[config.mk]
export PLATFORM = asap7
export DESIGN_NAME = zero_in_channel
export DESIGN_NICKNAME = d
export VERILOG_FILES = /design/src/rtl/zero_in_channel.sv
export SDC_FILE = /design/constraint.sdc
export NUM_CORES = 1
export LEC_CHECK = 0
export ABC_AREA = 1
export ABC_CLOCK_PERIOD_IN_PS = 280
export CAP_MARGIN = 5
export CORE_MARGIN = 2
export CORE_UTILIZATION = 35
export CORNER = TC
export CTS_CLUSTER_DIAMETER = 5
export DETAILED_ROUTE_END_ITERATION = 8
export DONT_BUFFER_PORTS = 1
export PLACE_DENSITY = 0.61
export SETUP_SLACK_MARGIN = 15.0
export SYNTH_ARGS = -nofsm -noshare
export SYNTH_HDL_FRONTEND = slang
export SYNTH_SLANG_ARGS = --single-unit
[constraint.sdc]
# times in ps, capacitances in fF
create_clock -name clock -period 280 [get_ports clock]
set_input_delay 56 -clock clock [delete_from_list [all_inputs] [get_ports clock]]
set_output_delay 56 -clock clock [all_outputs]
set_load 1 [all_outputs]
[src/rtl/zero_in_channel.sv]
// ----------------------------------------------------------------------------
// zero_in_channel
//
// Input-channel responder for the zero machine. A host fills a circular buffer
// of NIn words while the channel is in LOAD. It then seals the channel, and
// the machine reads the words back in load order with single-cycle `in`
// requests. Once every loaded word has been popped, the channel sits in DONE.
// In DONE, every further request is answered as an underflow.
//
// Ports
//   clock         system clock; all state updates on the rising edge
//   reset         asynchronous, active-high reset
//   load_valid    host offers load_data this cycle
//   load_data     word to append to the channel
//   load_ready    channel can accept a word this cycle (combinational)
//   seal          host closes loading; the channel moves to SERVE, or to DONE
//                 if it is empty
//   in_req        machine `in` instruction: pop one word (one pulse per pop)
//   in_valid      one-cycle response pulse, one cycle after in_req
//   in_data       last popped word; holds its value between pops
//   in_underflow  qualifies in_valid: the pop found the channel empty
//   in_size       words still unread (the inSize value), registered
//   state         0 = LOAD, 1 = SERVE, 2 = DONE
//   drained       high while in DONE
// ----------------------------------------------------------------------------
module zero_in_channel #(
    parameter int MemoryElementWidth = 12,
    parameter int NIn                = 3,
    parameter int CountWidth         = 12
) (
    input  logic                          clock,
    input  logic                          reset,
    input  logic                          load_valid,
    input  logic [MemoryElementWidth-1:0] load_data,
    output logic                          load_ready,
    input  logic                          seal,
    input  logic                          in_req,
    output logic                          in_valid,
    output logic [MemoryElementWidth-1:0] in_data,
    output logic                          in_underflow,
    output logic [CountWidth-1:0]         in_size,
    output logic [1:0]                    state,
    output logic                          drained
);

    typedef enum logic [1:0] {
        ST_LOAD  = 2'd0,
        ST_SERVE = 2'd1,
        ST_DONE  = 2'd2
    } state_e;

    localparam int PtrWidth = (NIn > 1) ? $clog2(NIn) : 1;

    state_e                        state_q, state_d;
    logic [PtrWidth-1:0]           wr_ptr_q, wr_ptr_d;
    logic [PtrWidth-1:0]           rd_ptr_q, rd_ptr_d;
    logic [CountWidth-1:0]         count_q, count_d;
    logic                          in_valid_q, in_valid_d;
    logic                          in_underflow_q, in_underflow_d;
    logic [MemoryElementWidth-1:0] in_data_q, in_data_d;

    // Storage is deliberately left out of reset: the contents survive a reset,
    // and only the pointers and the count are cleared.
    logic [MemoryElementWidth-1:0] mem [NIn];

    logic accept;
    logic pop;

    // Pointer increment with a wrap at NIn-1, so NIn does not have to be a
    // power of two.
    function automatic logic [PtrWidth-1:0] ptr_inc(input logic [PtrWidth-1:0] p);
        return (p == PtrWidth'(NIn - 1)) ? '0 : p + 1'b1;
    endfunction

    assign load_ready = (state_q == ST_LOAD) && (count_q < CountWidth'(NIn));
    assign accept     = load_valid && load_ready;
    // SERVE is entered only with count > 0 and is left when count reaches 0.
    // The count guard here is a safety net.
    assign pop        = (state_q == ST_SERVE) && in_req && (count_q != '0);

    always_comb begin
        state_d        = state_q;
        wr_ptr_d       = wr_ptr_q;
        rd_ptr_d       = rd_ptr_q;
        count_d        = count_q;
        in_data_d      = in_data_q;
        in_valid_d     = 1'b0;
        in_underflow_d = 1'b0;

        case (state_q)
            ST_LOAD: begin
                if (accept) begin
                    wr_ptr_d = ptr_inc(wr_ptr_q);
                    count_d  = count_q + 1'b1;
                end
                // The seal decision uses the count after this edge's load, so
                // a word offered on the same edge as seal is kept.
                if (seal)
                    state_d = (count_d == '0) ? ST_DONE : ST_SERVE;
            end
            ST_SERVE: begin
                if (pop) begin
                    in_valid_d = 1'b1;
                    in_data_d  = mem[rd_ptr_q];
                    rd_ptr_d   = ptr_inc(rd_ptr_q);
                    count_d    = count_q - 1'b1;
                    if (count_d == '0)
                        state_d = ST_DONE;
                end
            end
            ST_DONE: begin
                // An empty channel answers with underflow and leaves in_data
                // untouched, so the machine's `in` acts as a no-op.
                if (in_req) begin
                    in_valid_d     = 1'b1;
                    in_underflow_d = 1'b1;
                end
            end
            default: state_d = ST_LOAD;
        endcase
    end

    always_ff @(posedge clock or posedge reset) begin
        if (reset) begin
            state_q        <= ST_LOAD;
            wr_ptr_q       <= '0;
            rd_ptr_q       <= '0;
            count_q        <= '0;
            in_valid_q     <= 1'b0;
            in_underflow_q <= 1'b0;
            in_data_q      <= '0;
        end else begin
            state_q        <= state_d;
            wr_ptr_q       <= wr_ptr_d;
            rd_ptr_q       <= rd_ptr_d;
            count_q        <= count_d;
            in_valid_q     <= in_valid_d;
            in_underflow_q <= in_underflow_d;
            in_data_q      <= in_data_d;
        end
    end

    always_ff @(posedge clock) begin
        if (accept)
            mem[wr_ptr_q] <= load_data;
    end

    assign in_valid     = in_valid_q;
    assign in_underflow = in_underflow_q;
    assign in_data      = in_data_q;
    assign in_size      = count_q;
    assign state        = state_q;
    assign drained      = (state_q == ST_DONE);

endmodule

Word-level counts from Yosys, hierarchy flattened
Memories as Yosys holds them, arrays and structs flattened. A register that Yosys moved wholly into a read port is not among the register bits. Index checks and enable logic that the tools add are counted.

Output and inout port bits: 30. Input port bits: 17. Register bits after elaboration: 20. Logic and storage cells: 50. Memories: 1. Bits in writable memories: 36.

Memories: mem (words 3, width 12, read ports 1, clocked after Yosys merged registers in 1, wr ports 1, RTL line 64) `logic [MemoryElementWidth-1:0] mem [NIn];`.

Equal/unequal tests: 7. Magnitude comparators: 1. Multiplexer cells: 17. Add/subtract/negate cells: 4. Reductions and logical operators: 13. Bitwise operators: 1.

Operator list (count): 12-bit two-way mux (3); 12-bit logical NOT (2); 12-bit one-hot mux with 2 select lines (1); 12-bit by 1-bit adder with 12-bit output, second input constant (1); 12-bit by 2-bit < comparator with 1-bit output, second input constant (1); 2-bit two-way mux (6); 12-bit nonzero test (1); 12-bit by 1-bit subtractor with 12-bit output, second input constant (1); 2-bit equality test, second input constant (3); 2-bit one-hot mux with 3 select lines (1); 2-bit AND reduction (3); 1-bit two-way mux (5); 2-bit by 1-bit adder with 2-bit output, second input constant (2); 1-bit logical AND (4); 2-bit inequality test, second input constant (2); 4-bit AND reduction (1); 2-bit by 1-bit equality test with 1-bit output, second input constant (1); 2-bit logical NOT (1); 2-bit by 1-bit inequality test with 1-bit output, second input constant (1); 1-bit one-hot mux with 2 select lines (1); 2-bit nonzero test (1); 1-bit inverter (1).

Logic depth before layout (Yosys ltp)
Gate-level depths: netlist (run 1).

Depth in word-level cells: 9. Gate-level depth with buffers: 10. Depth with buffers taken out: 9.

Worst setup path after synthesis (run 1)
Ideal clock, no wire load.

Path type: register to register. Start: register count_q[0] (netlist: in_size[0]). End: register count_q[0] (netlist: in_size[0]). Buffers on the path: 1. Arrival time: 264.5 ps. Cell stages (with the launch flop): 9. Data required time: 261.0 ps. Slack: -3.5 ps. Library setup time: 19.0 ps. Clock period less this slack: 283.5 ps. Cell sequence: DFFASRHQNx1 NAND2x1 NOR2x2 INVx1 OAI21x1 INVx2 BUFx3 NOR2x1 XOR2x2.

Longest elaborated chain between the ends: 6. Elaborated cells on any way between the ends: 13. Those cells by class: 2 x add/sub; 1 x order compare; 1 x eq/ne; 4 x mux; 5 x reduce/logical.

Ends and longest elaborated chain: from (decl) (RTL line 57) `logic [CountWidth-1:0] count_q, count_d;`; from (signal assigned) (RTL line 136) `count_q <= count_d;`; 12-bit by 2-bit < comparator with 1-bit output (RTL line 75) `assign load_ready = (state_q == ST_LOAD) && (count_q < CountWidth'(NIn));`; 1-bit logical AND (RTL line 75); 1-bit logical AND (RTL line 76) `assign accept = load_valid && load_ready;`; 12-bit two-way mux (RTL line 92) `if (accept) begin`; 12-bit two-way mux (RTL line 90) `case (state_q)`; 12-bit one-hot mux with 2 select lines (RTL line 90).

Several ways; a longest one is shown, not always the timed one. The select of a mux whose other input is x is not followed. A chain may end at the register's enable or synchronous reset.

Worst setup path in the final report (run 1)
Start: register count_q[5] (netlist: in_size[5]). End: memory mem[1][6].

Longest elaborated chain between the ends: 5.

Ends and longest elaborated chain: 12-bit by 2-bit < comparator with 1-bit output (RTL line 75); 1-bit logical AND (RTL line 75); 1-bit logical AND (RTL line 76); 1-bit two-way mux (RTL line 144) `if (accept)`; 1-bit two-way mux (not written as such) (RTL line 145) `mem[wr_ptr_q] <= load_data;`; to (decl) (RTL line 64).

Every way passes these cells.

==> run_results.csv, run 1 <==
group,metric,value,unit
status,status,"completed",
logic_synthesis,yosys.area.top_type_share,24.4,%
route,routedWlPerCell,1.84,µm
clocking,path_clk_slew,24,ps
place,numPortBuffers,0,
setup_path,crit_path_end_kind,"flop",
cells_and_area,fillers,684,
place,hpwl,689,µm
global_routing,grt_pass1_wl,1430,µm
route,vias,3165,
floorplanning,io_pins,47,
power,power_density,19500,nW/µm²
global_routing,grt.overflow.total,0,
logic_synthesis,ys_top_cells_by_area,"DFFASRHQNx1 (24%), DFFHQNx1 (21%), OAI21x1 (11%)",
sta,hold_viol_final,0,
clocking,cts_buffers,9,
sta,rsz0062_at_grt,"yes",
logic_synthesis,synth_cell_types,29,
floorplanning,initial_core_util,36.3,%
global_routing,grt_pass1_vias,2885,
sta,fmax,3.64,GHz
logic_synthesis,yosys_warnings,1,
setup_path,path_max_fanout,5,
cells_and_area,drive_gt1_share,36.6,%
clocking,cts_tree,"built",
cells_and_area,final_nets,460,
route,postRouteAntennaNets,0,
global_routing,grt_max_degree,33,
floorplanning,rows,43,
cells_and_area,fin_area,62.9,µm²
logic_synthesis,synth_top_flop_cell,"DFFHQNx1",
global_routing,grt_usage,4.47,%
route,totalWireLength,980,µm
logic_synthesis,synthesis.area,49.8,µm²
setup_path,path_class,"reg2reg",
setup_path,reg2regPathDepth,9,
setup_path,critPathLaunchType,"flop",
route,drc,0,
place,placed_cell_area,55.5,µm²
route,wl_m3,466,µm
sta,setup_violations,0,
route,wl_m4,77,µm
logic_synthesis,synthMostInstantiatedCell,"INVx1",
power,power,1220,µW
sta,fin_skew,4.05,ps
logic_synthesis,syn_avg_cell_area,0.139,µm²
route,drtPass1Iterations,3,
power,power.leakage,0.0576,µW
floorplanning,die_y,15.9,µm
route,first_iter_violations,38,
route,wl_m2,408,µm
setup_path,r2r_start,"in_size[5]",
cells_and_area,syn_to_final_growth,26.2,%
floorplanning,dieArea,254,µm²
sta,finalCritPeriodShare,98.0,%
logic_synthesis,yosys.area.top_type,"DFFASRHQNx1",
setup_path,reg2reg_to,"mem[1][6]",
sta,drv_slew,0,
setup_path,worstPathArrival,331,ps
route,highest_layer,"M5",
logic_synthesis,synth_common_cells,"INVx1 (63), NAND2x1 (55), OAI21x1 (47)",
clocking,cts_htree_levels,3,
clocking,clockRootBuffer,"BUFx4",
logic_synthesis,async_flop_share,47.1,%
route,routed_via_density,5.93,
clocking,clk_latency,63,ps
worst_hold_path,min_path_type,"in2async",
logic_synthesis,ys_seq_area_share,45.4,%
sta,relSlewSlack,67.7,%
setup_path,ff2ff_setup_slack,6,ps
power,ir_drop,5.33,mV
sta,period_needed,274,ps
clocking,cts.sinks,68,
cells_and_area,insertedDiodeCount,0,
run,cap_violations,0,
floorplanning,core-area,137,µm²
logic_synthesis,syn_inst,358,
setup_path,worstPathRequired,337,ps
place,gp_congestion,0.549,
floorplanning,fp.dieW,15.9,µm
clocking,clock_path_buffers,2,
sta,tightest_slew,103,ps
logic_synthesis,yosys_register_bits,68,
==> where the power goes <==
part / switching (µW) / total (µW) / internal (µW)
clock network: 99.6 / 208 / 108
registers: 40.7 / 404 / 364
logic: 320 / 611 / 291
==> logic make-up after synthesis <==
group | after synthesis | share of synthesized area [%]
and+or+nand+nor | 111 | 21.6
AOI/OAI and AO/OA | 88 | 19.9
buffers and inverters | 83 | 10.7
DFF | 68 | 45.4
xor gates and xnor gates | 7 | 2.25
other | 1 | 0.0878
==> layout make-up <==
type	instances	area, µm²	area share, %
clock buffer	15	1.69	2.69
clock inverter	1	0.0729	0.116
inverter	66	2.97	4.73
multi-input combinational	206	24.6	39.2
sequential	68	22.6	36.0
tap	86	2.51	3.99
tie	32	1.40	2.23
timing repair buffer	60	6.97	11.1
==> layer usage <==
layer  GRT usage (%)  vias to the layer above
M1                 -                     1251
M2              10.0                     1760
M3              8.26                      124
M4              1.97                       30
M5              1.72                        0
M6                 0                        0
M7                 0                        -
==> per-stage QoR <==
stage	cells	hold slack (ps)	utilization [%]	setup WS (ps)	TNS (ps)
CTS	522	6.87	42.9	2.66	0
finish	534	4.94	45.8	5.54	0
floorplan	389	50.0	-	4.50	0
global placement	486	51.0	40.4	11.7	0
global route	534	6.60	45.8	-4.18	-23.9
detailed placement	486	51.5	40.4	11.2	0
==> repair_timing <==
item / CTS / global route
pin swaps: 11 / 34
resized for setup: 2 / 56
setup buffers: 7 / 4
hold endpoints to repair: 38 / 0
endpoints found under the setup margin: 10 / 49
cloned: 0 / 8
hold buffers: 13 / 0
==> critical path: stages (launching register included) <==
cell and delay, ps:
DFFASRHQNx1 71, NAND2x2 24, NOR2x2 17, NAND2x2 21, BUFx6f 22, NOR3x2 17, AND3x4 41, BUFx6f 25
NAND2x1 15, OAI21x1 12
==> how the worst max path moves through the flow <==
stage | from | endpoint | slack, ps | cells after the start
2_1_floorplan | in_size[1] | in_size[6] | 4 | 7
3_3_place_gp | in_size[8] | in_size[6] | 12 | 7
3_5_place_dp | in_size[8] | in_size[6] | 11 | 7
4_1_cts | in_size[6] | load_ready | 3 | 4
5_1_grt | in_size[5] | mem[0][7] | -4 | 9
6_report | in_size[5] | mem[1][6] | 6 | 9
==> registers in the layout, summed over array words and instances (netlist names) <==
signal and count:
mem 36, in_data 12, in_size 12, rd_ptr_q 2, state 2, wr_ptr_q 2
in_underflow 1, in_valid 1
==> placed cells by master, fill, tap and decap left out, drive strengths merged <==
master     count
AND2          10
AND3           6
AO21          18
AO22           5
AO221          7
AOI21          3
BUF           75
DFFASRHQN     32
DFFHQN        36
INV           67
NAND2         62
NAND3          2
NOR2          25
NOR3           2
OA21           8
OAI21         47
OR3            4
TIEHI         32
XOR2           7
Power figures use the tool's default switching activity.
==> inputs of run 2 (changes only) <==
--- a/config.mk
+++ b/config.mk
@@ -6,7 +6,7 @@
 export NUM_CORES = 1
 export LEC_CHECK = 0
 export ABC_AREA = 1
-export ABC_CLOCK_PERIOD_IN_PS = 280
+export ABC_CLOCK_PERIOD_IN_PS = 300
 export CAP_MARGIN = 5
 export CORE_MARGIN = 2
 export CORE_UTILIZATION = 35
@@ -14,7 +14,7 @@
 export CTS_CLUSTER_DIAMETER = 5
 export DETAILED_ROUTE_END_ITERATION = 8
 export DONT_BUFFER_PORTS = 1
-export PLACE_DENSITY = 0.61
+export PLACE_DENSITY = 0.59
 export SETUP_SLACK_MARGIN = 15.0
 export SYNTH_ARGS = -nofsm -noshare
 export SYNTH_HDL_FRONTEND = slang
==> constraint.sdc (replaced) <==
# times in ps, capacitances in fF
create_clock -name clock -period 300 [get_ports clock]
set_input_delay 60 -clock clock [delete_from_list [all_inputs] [get_ports clock]]
set_output_delay 60 -clock clock [all_outputs]
set_load 1 [all_outputs]
==> run_results.csv, run 2 (same netlist as run 1, synthesis figures left out) <==
group,metric,value,unit
sta,setup_violations,0,
route,vias,3024,
setup_path,worstPathArrival,340,ps
sta,fin_skew,4.03,ps
global_routing,grt_pass1_wl,1400,µm
cells_and_area,insertedDiodeCount,0,
power,p_int,684,µW
clocking,cts_tree,"built",
cells_and_area,syn_to_final_growth,15.4,%
clocking,clk_latency,62,ps
floorplanning,fp.dieW,15.9,µm
power,power_density,19000,nW/µm²
sta,period_needed,283,ps
global_routing,grt_max_degree,33,
cells_and_area,drive_gt1_share,24.9,%
clocking,path_clk_slew,23,ps
sta,fin_ws,17.5,ps
floorplanning,initial_core_util,36.3,%
route,routedWlPerCell,1.74,µm
place,hpwl,661,µm
global_routing,grt_usage,4.45,%
power,p_sw_share,37.3,%
cells_and_area,final_cells,515,
route,routed_via_density,5.87,
setup_path,crit_path_end_kind,"flop",
cells_and_area,fillers,704,
route,totalWireLength,898,µm
floorplanning,dieArea,254,µm²
route,postRouteAntennaNets,0,
power,ir_drop,4.35,mV
sta,relSlewSlack,68.1,%
setup_path,slowest_stage,"DFFASRHQNx1",
worst_hold_path,min_path_type,"in2async",
power,p_sw,408,µW
power,pwr-share-clk,19.5,%
place,numPortBuffers,0,
clocking,cts_htree_levels,3,
clocking,clock_path_buffers,2,
place,gp_congestion,0.524,
sta,tightest_slew,102,ps
floorplanning,io_pins,47,
route,drc,0,
setup_path,worstPathRequired,357,ps
floorplanning,core-area,137,µm²
cells_and_area,largest_register_ffs,36,
power,power.leakage,0.0470,µW
setup_path,r2r_start,"in_size[0]",
setup_path,path_class,"reg2reg",
clocking,cts_buffers,9,
place,placed_cells,473,
cells_and_area,regMostFlops,"mem",
floorplanning,rows,43,
setup_path,critPathLaunchType,"flop",
power,comb_power_share,45.9,%
sta,finalCritPeriodShare,94.2,%
setup_path,reg2reg_to,"mem[1][3]",
clocking,cts.sinks,68,
sta,drv_slew,0,
sta,rsz0062_at_grt,"yes",
sta,fmax,3.54,GHz
place,place_ws,-6.42,ps
setup_path,reg2regPathDepth,8,
global_routing,grt_pass1_vias,2785,
setup_path,slowest_delay,76,ps
floorplanning,die_y,15.9,µm
setup_path,ff2ff_setup_slack,17,ps
cells_and_area,final_cell_mix,"INVx1 (63), NAND2x1 (48), OAI21x1 (47)",
setup_path,crit_chain,"NOR2x1 -> NOR2x2 -> NAND2x2 -> NOR3x2 -> AND3x1 -> BUFx8 -> NAND2x1 -> OAI21x1",
setup_path,critPathLaunch,"in_size[0]",
cells_and_area,final_nets,441,
power,seq_power_share,34.6,%
route,drtPass1Iterations,3,
setup_path,path_max_fanout,25,
clocking,clockRootBuffer,"BUFx4",
status,status,"completed",
cells_and_area,final_common_cell,"INVx1",
run,cap_violations,0,
global_routing,grt.overflow.total,0,
sta,hold_viol_final,0,
route,first_iter_violations,60,
## run 2: changes by cell type in the layout (fill, tap and decap cells not counted), sizes merged
cell,change
BUF,-19
## run 2: power by group through the flow
stage | clock, µW | sequential, µW | combinational [µW]
3_3_place_gp | 0 | 389 | 467
3_5_place_dp | 0 | 390 | 467
5_1_grt | 226 | 382 | 534
2_1_floorplan | 0 | 386 | 404
4_1_cts | 217 | 379 | 487
6_report | 213 | 378 | 501
## run 2: how the worst max path moves through the flow
stage,end,slack [ps],cells past startpoint
3_5_place_dp,in_data[0],-6,7
4_1_cts,load_ready,11,4
3_3_place_gp,in_data[0],-0.4,7
6_report,mem[1][3],17,8
5_1_grt,state[0],6,10
2_1_floorplan,in_size[0],16,8
## run 2: layer usage
layer / routed length [µm] / up-vias / GRT usage [%] / share of wire (%)
M3: 430 / 104 / 8.60 / 48
M2: 374 / 1674 / 9.96 / 42
M4: 62 / 33 / 1.54 / 6.9
M1: - / 1213 / - / -
M5: 31 / 0 / 1.67 / 3.5
M7: 0 / - / 0 / 0
M6: 0 / 0 / 0 / 0
## run 2: repair_timing
action	in CTS	in global routing
cloned	0	1
setup buffers	3	9
pin swaps	1	11
hold buffers	13	0
resized for setup	1	9
hold endpoints to repair	38	0
setup endpoints to repair	19	49
## run 2: critical path: cells and delay by family, from the launching register on
kind            cells  cell delay, ps
simple gates        6             137
flops               1              76
buf+inv             1              38
compound gates      1              13
## run 2: metrics by stage
stage	power, µW	TNS (ps)	utilization (%)	hold slack [ps]	area (µm²)
2_1_floorplan	791	0	-	50.1	51.2
3_3_place_gp	856	-1.02	38.5	51.2	52.9
3_5_place_dp	857	-30.3	38.5	51.8	52.9
4_1_cts	1080	0	40.9	12.7	56.1
5_1_grt	1140	0	41.9	10.8	57.5
6_report	1090	0	41.9	11.8	57.5
## run 2: cell type report
type                            count  area, µm²  area share [%]
Clock inverter                      1      0.102           0.178
Inverter                           66       2.96            5.15
Timing Repair Buffer               41       3.70            6.44
Tie cell                           32       1.40            2.43
Clock buffer                       15       1.90            3.30
Tap cell                           86       2.51            4.36
Multi-Input combinational cell    206       22.3            38.8
Sequential cell                    68       22.6            39.4
==> inputs of run 3 (changes only) <==
--- a/config.mk
+++ b/config.mk
@@ -8,14 +8,14 @@
 export ABC_AREA = 1
 export ABC_CLOCK_PERIOD_IN_PS = 300
 export CAP_MARGIN = 5
-export CORE_MARGIN = 2
-export CORE_UTILIZATION = 35
+export CORE_UTILIZATION = 45
 export CORNER = TC
 export CTS_CLUSTER_DIAMETER = 5
 export DETAILED_ROUTE_END_ITERATION = 8
 export DONT_BUFFER_PORTS = 1
-export PLACE_DENSITY = 0.59
+export PLACE_DENSITY = 0.7
 export SETUP_SLACK_MARGIN = 15.0
+export SKIP_LAST_GASP = 1
 export SYNTH_ARGS = -nofsm -noshare
 export SYNTH_HDL_FRONTEND = slang
 export SYNTH_SLANG_ARGS = --single-unit
==> run_results.csv, run 3 (same netlist as run 1, synthesis figures left out) <==
group,metric,value,unit
cells_and_area,drive_gt1_share,26.0,%
global_routing,grt_pass1_wl,1330,µm
power,p_int,704,µW
route,postRouteAntennaNets,0,
route,routedWlPerCell,1.62,µm
floorplanning,die_y,12.5,µm
sta,fin_skew,6.00,ps
status,status,"completed",
clocking,cts_htree_levels,3,
clocking,clockRootBuffer,"BUFx2",
cells_and_area,regMostFlops,"mem",
place,numPortBuffers,0,
cells_and_area,multi_input_area,22.0,µm²
cells_and_area,insertedDiodeCount,0,
clocking,cts.sinks,68,
cells_and_area,seq_area,22.6,µm²
cells_and_area,final_nets,451,
floorplanning,core-area,107,µm²
setup_path,worstPathArrival,358,ps
cells_and_area,final_cells,515,
setup_path,path_max_fanout,25,
global_routing,grt_pass1_vias,2938,
clocking,clk_latency,64,ps
setup_path,worstPathRequired,361,ps
power,p_sw_share,37.5,%
power,seq_power_share,33.6,%
sta,fmax,3.36,GHz
sta,hold_ws,5.59,ps
power,comb_power_share,48.0,%
setup_path,crit_path_end_kind,"flop",
floorplanning,initial_core_util,46.3,%
cells_and_area,final_cell_mix,"INVx1 (61), NAND2x1 (53), OAI21x1 (47)",
power,p_sw,422,µW
sta,hold_viol_final,0,
cells_and_area,largest_register_ffs,36,
clocking,cts_buffers,9,
power,pwr-share-clk,18.4,%
clocking,path_clk_slew,37,ps
route,totalWireLength,836,µm
power,ir_drop,8.04,mV
sta,drv_slew,0,
cells_and_area,syn_to_final_growth,16.9,%
route,vias,3097,
clocking,clock_path_buffers,2,
sta,tightest_slew,104,ps
global_routing,grt_max_degree,33,
cells_and_area,final_common_cell,"INVx1",
run,cap_violations,0,
floorplanning,rows,38,
worst_hold_path,min_path_type,"in2async",
route,drc,0,
floorplanning,fp.dieW,12.5,µm
route,drtPass1Iterations,4,
clocking,cts_tree,"built",
sta,finalCritPeriodShare,99.3,%
setup_path,critPathLaunchType,"flop",
power,power,1130,µW
floorplanning,dieArea,157,µm²
place,hpwl,602,µm
global_routing,grt.overflow.total,0,
power,power_density,19300,nW/µm²
cells_and_area,fillers,560,
floorplanning,io_pins,47,
place,placed_cells,462,
power,power.leakage,0.0494,µW
sta,relSlewSlack,67.6,%
sta,tns,0,ps
sta,setup_violations,0,
place,gp_congestion,0.509,
route,first_iter_violations,76,
global_routing,grt_usage,6.72,%
sta,period_needed,298,ps
setup_path,path_class,"reg2reg",
route,routed_via_density,6.01,
sta,rsz0062_at_grt,"yes",
[run 3: metrics by stage]
| stage | setup WS [ps] | util (%) | instance area (µm²) |
|---|---|---|---|
| 4_1_cts | 8.24 | 52.4 | 56.3 |
| 2_1_floorplan | 16.5 | - | 51.2 |
| 6_report | 2.06 | 54.2 | 58.2 |
| 3_3_place_gp | 9.63 | 48.8 | 52.5 |
| 3_5_place_dp | 3.74 | 48.8 | 52.5 |
| 5_1_grt | 2.52 | 54.2 | 58.2 |
[run 3: what timing repair did]
item | 4_1_cts | 5_1_grt
setup endpoints to repair | 19 | 46
gates cloned | 1 | 0
setup buffers | 8 | 15
hold buffers | 13 | 0
pin swaps | 3 | 13
gates resized for setup | 2 | 10
hold endpoints to repair | 38 | 0
[run 3: area by class of cell]
type                    count  share of cell area (%)
clock buffers              13                    2.88
clock inverters             3                   0.451
inverters                  66                    5.16
multi-input cells         206                    37.8
flip-flops and latches     68                    38.9
well taps                  76                    3.81
tie cells                  32                    2.40
repair buffers             51                    8.62
[run 3: power groups by stage]
| stage | combinational [µW] | clock (µW) | sequential (µW) |
|---|---|---|---|
| global route | 568 | 217 | 382 |
| global placement | 451 | 0 | 394 |
| finish | 540 | 207 | 379 |
| detailed placement | 452 | 0 | 395 |
| CTS | 494 | 209 | 380 |
| floorplan | 404 | 0 | 386 |
[run 3: final timing paths]
check / slack, ps / startpoint / to / depth (start not counted)
max in group asynchronous: 260 / reset / in_size[0] / 2
min reg2reg: 47 / mem[1][0] / in_data[0] / 1
max reg2reg: 2 / in_size[8] / mem[1][2] / 9
max: 2 / in_size[8] / mem[1][2] / 9
min in group clock: 10 / in_req / in_underflow / 2
min: 6 / reset / in_data[10] / 2
[run 3: layer usage]
layer	vias up	global-route usage [%]	wire length (µm)
M7	-	0	0
M6	0	0	0
M5	0	2.37	25
M4	32	2.11	71
M3	124	13.9	429
M2	1708	14.5	309
M1	1233	-	-
[run 3: critical path: stages (launching register included)]
cell and delay (ps):
DFFASRHQNx1 75, NAND2x2 25, NOR2x2 18, NAND2x2 20, BUFx6f 21, NOR3x2 18
AND3x1 23, BUFx10 27, NAND2x1 29, OAI21x1 15
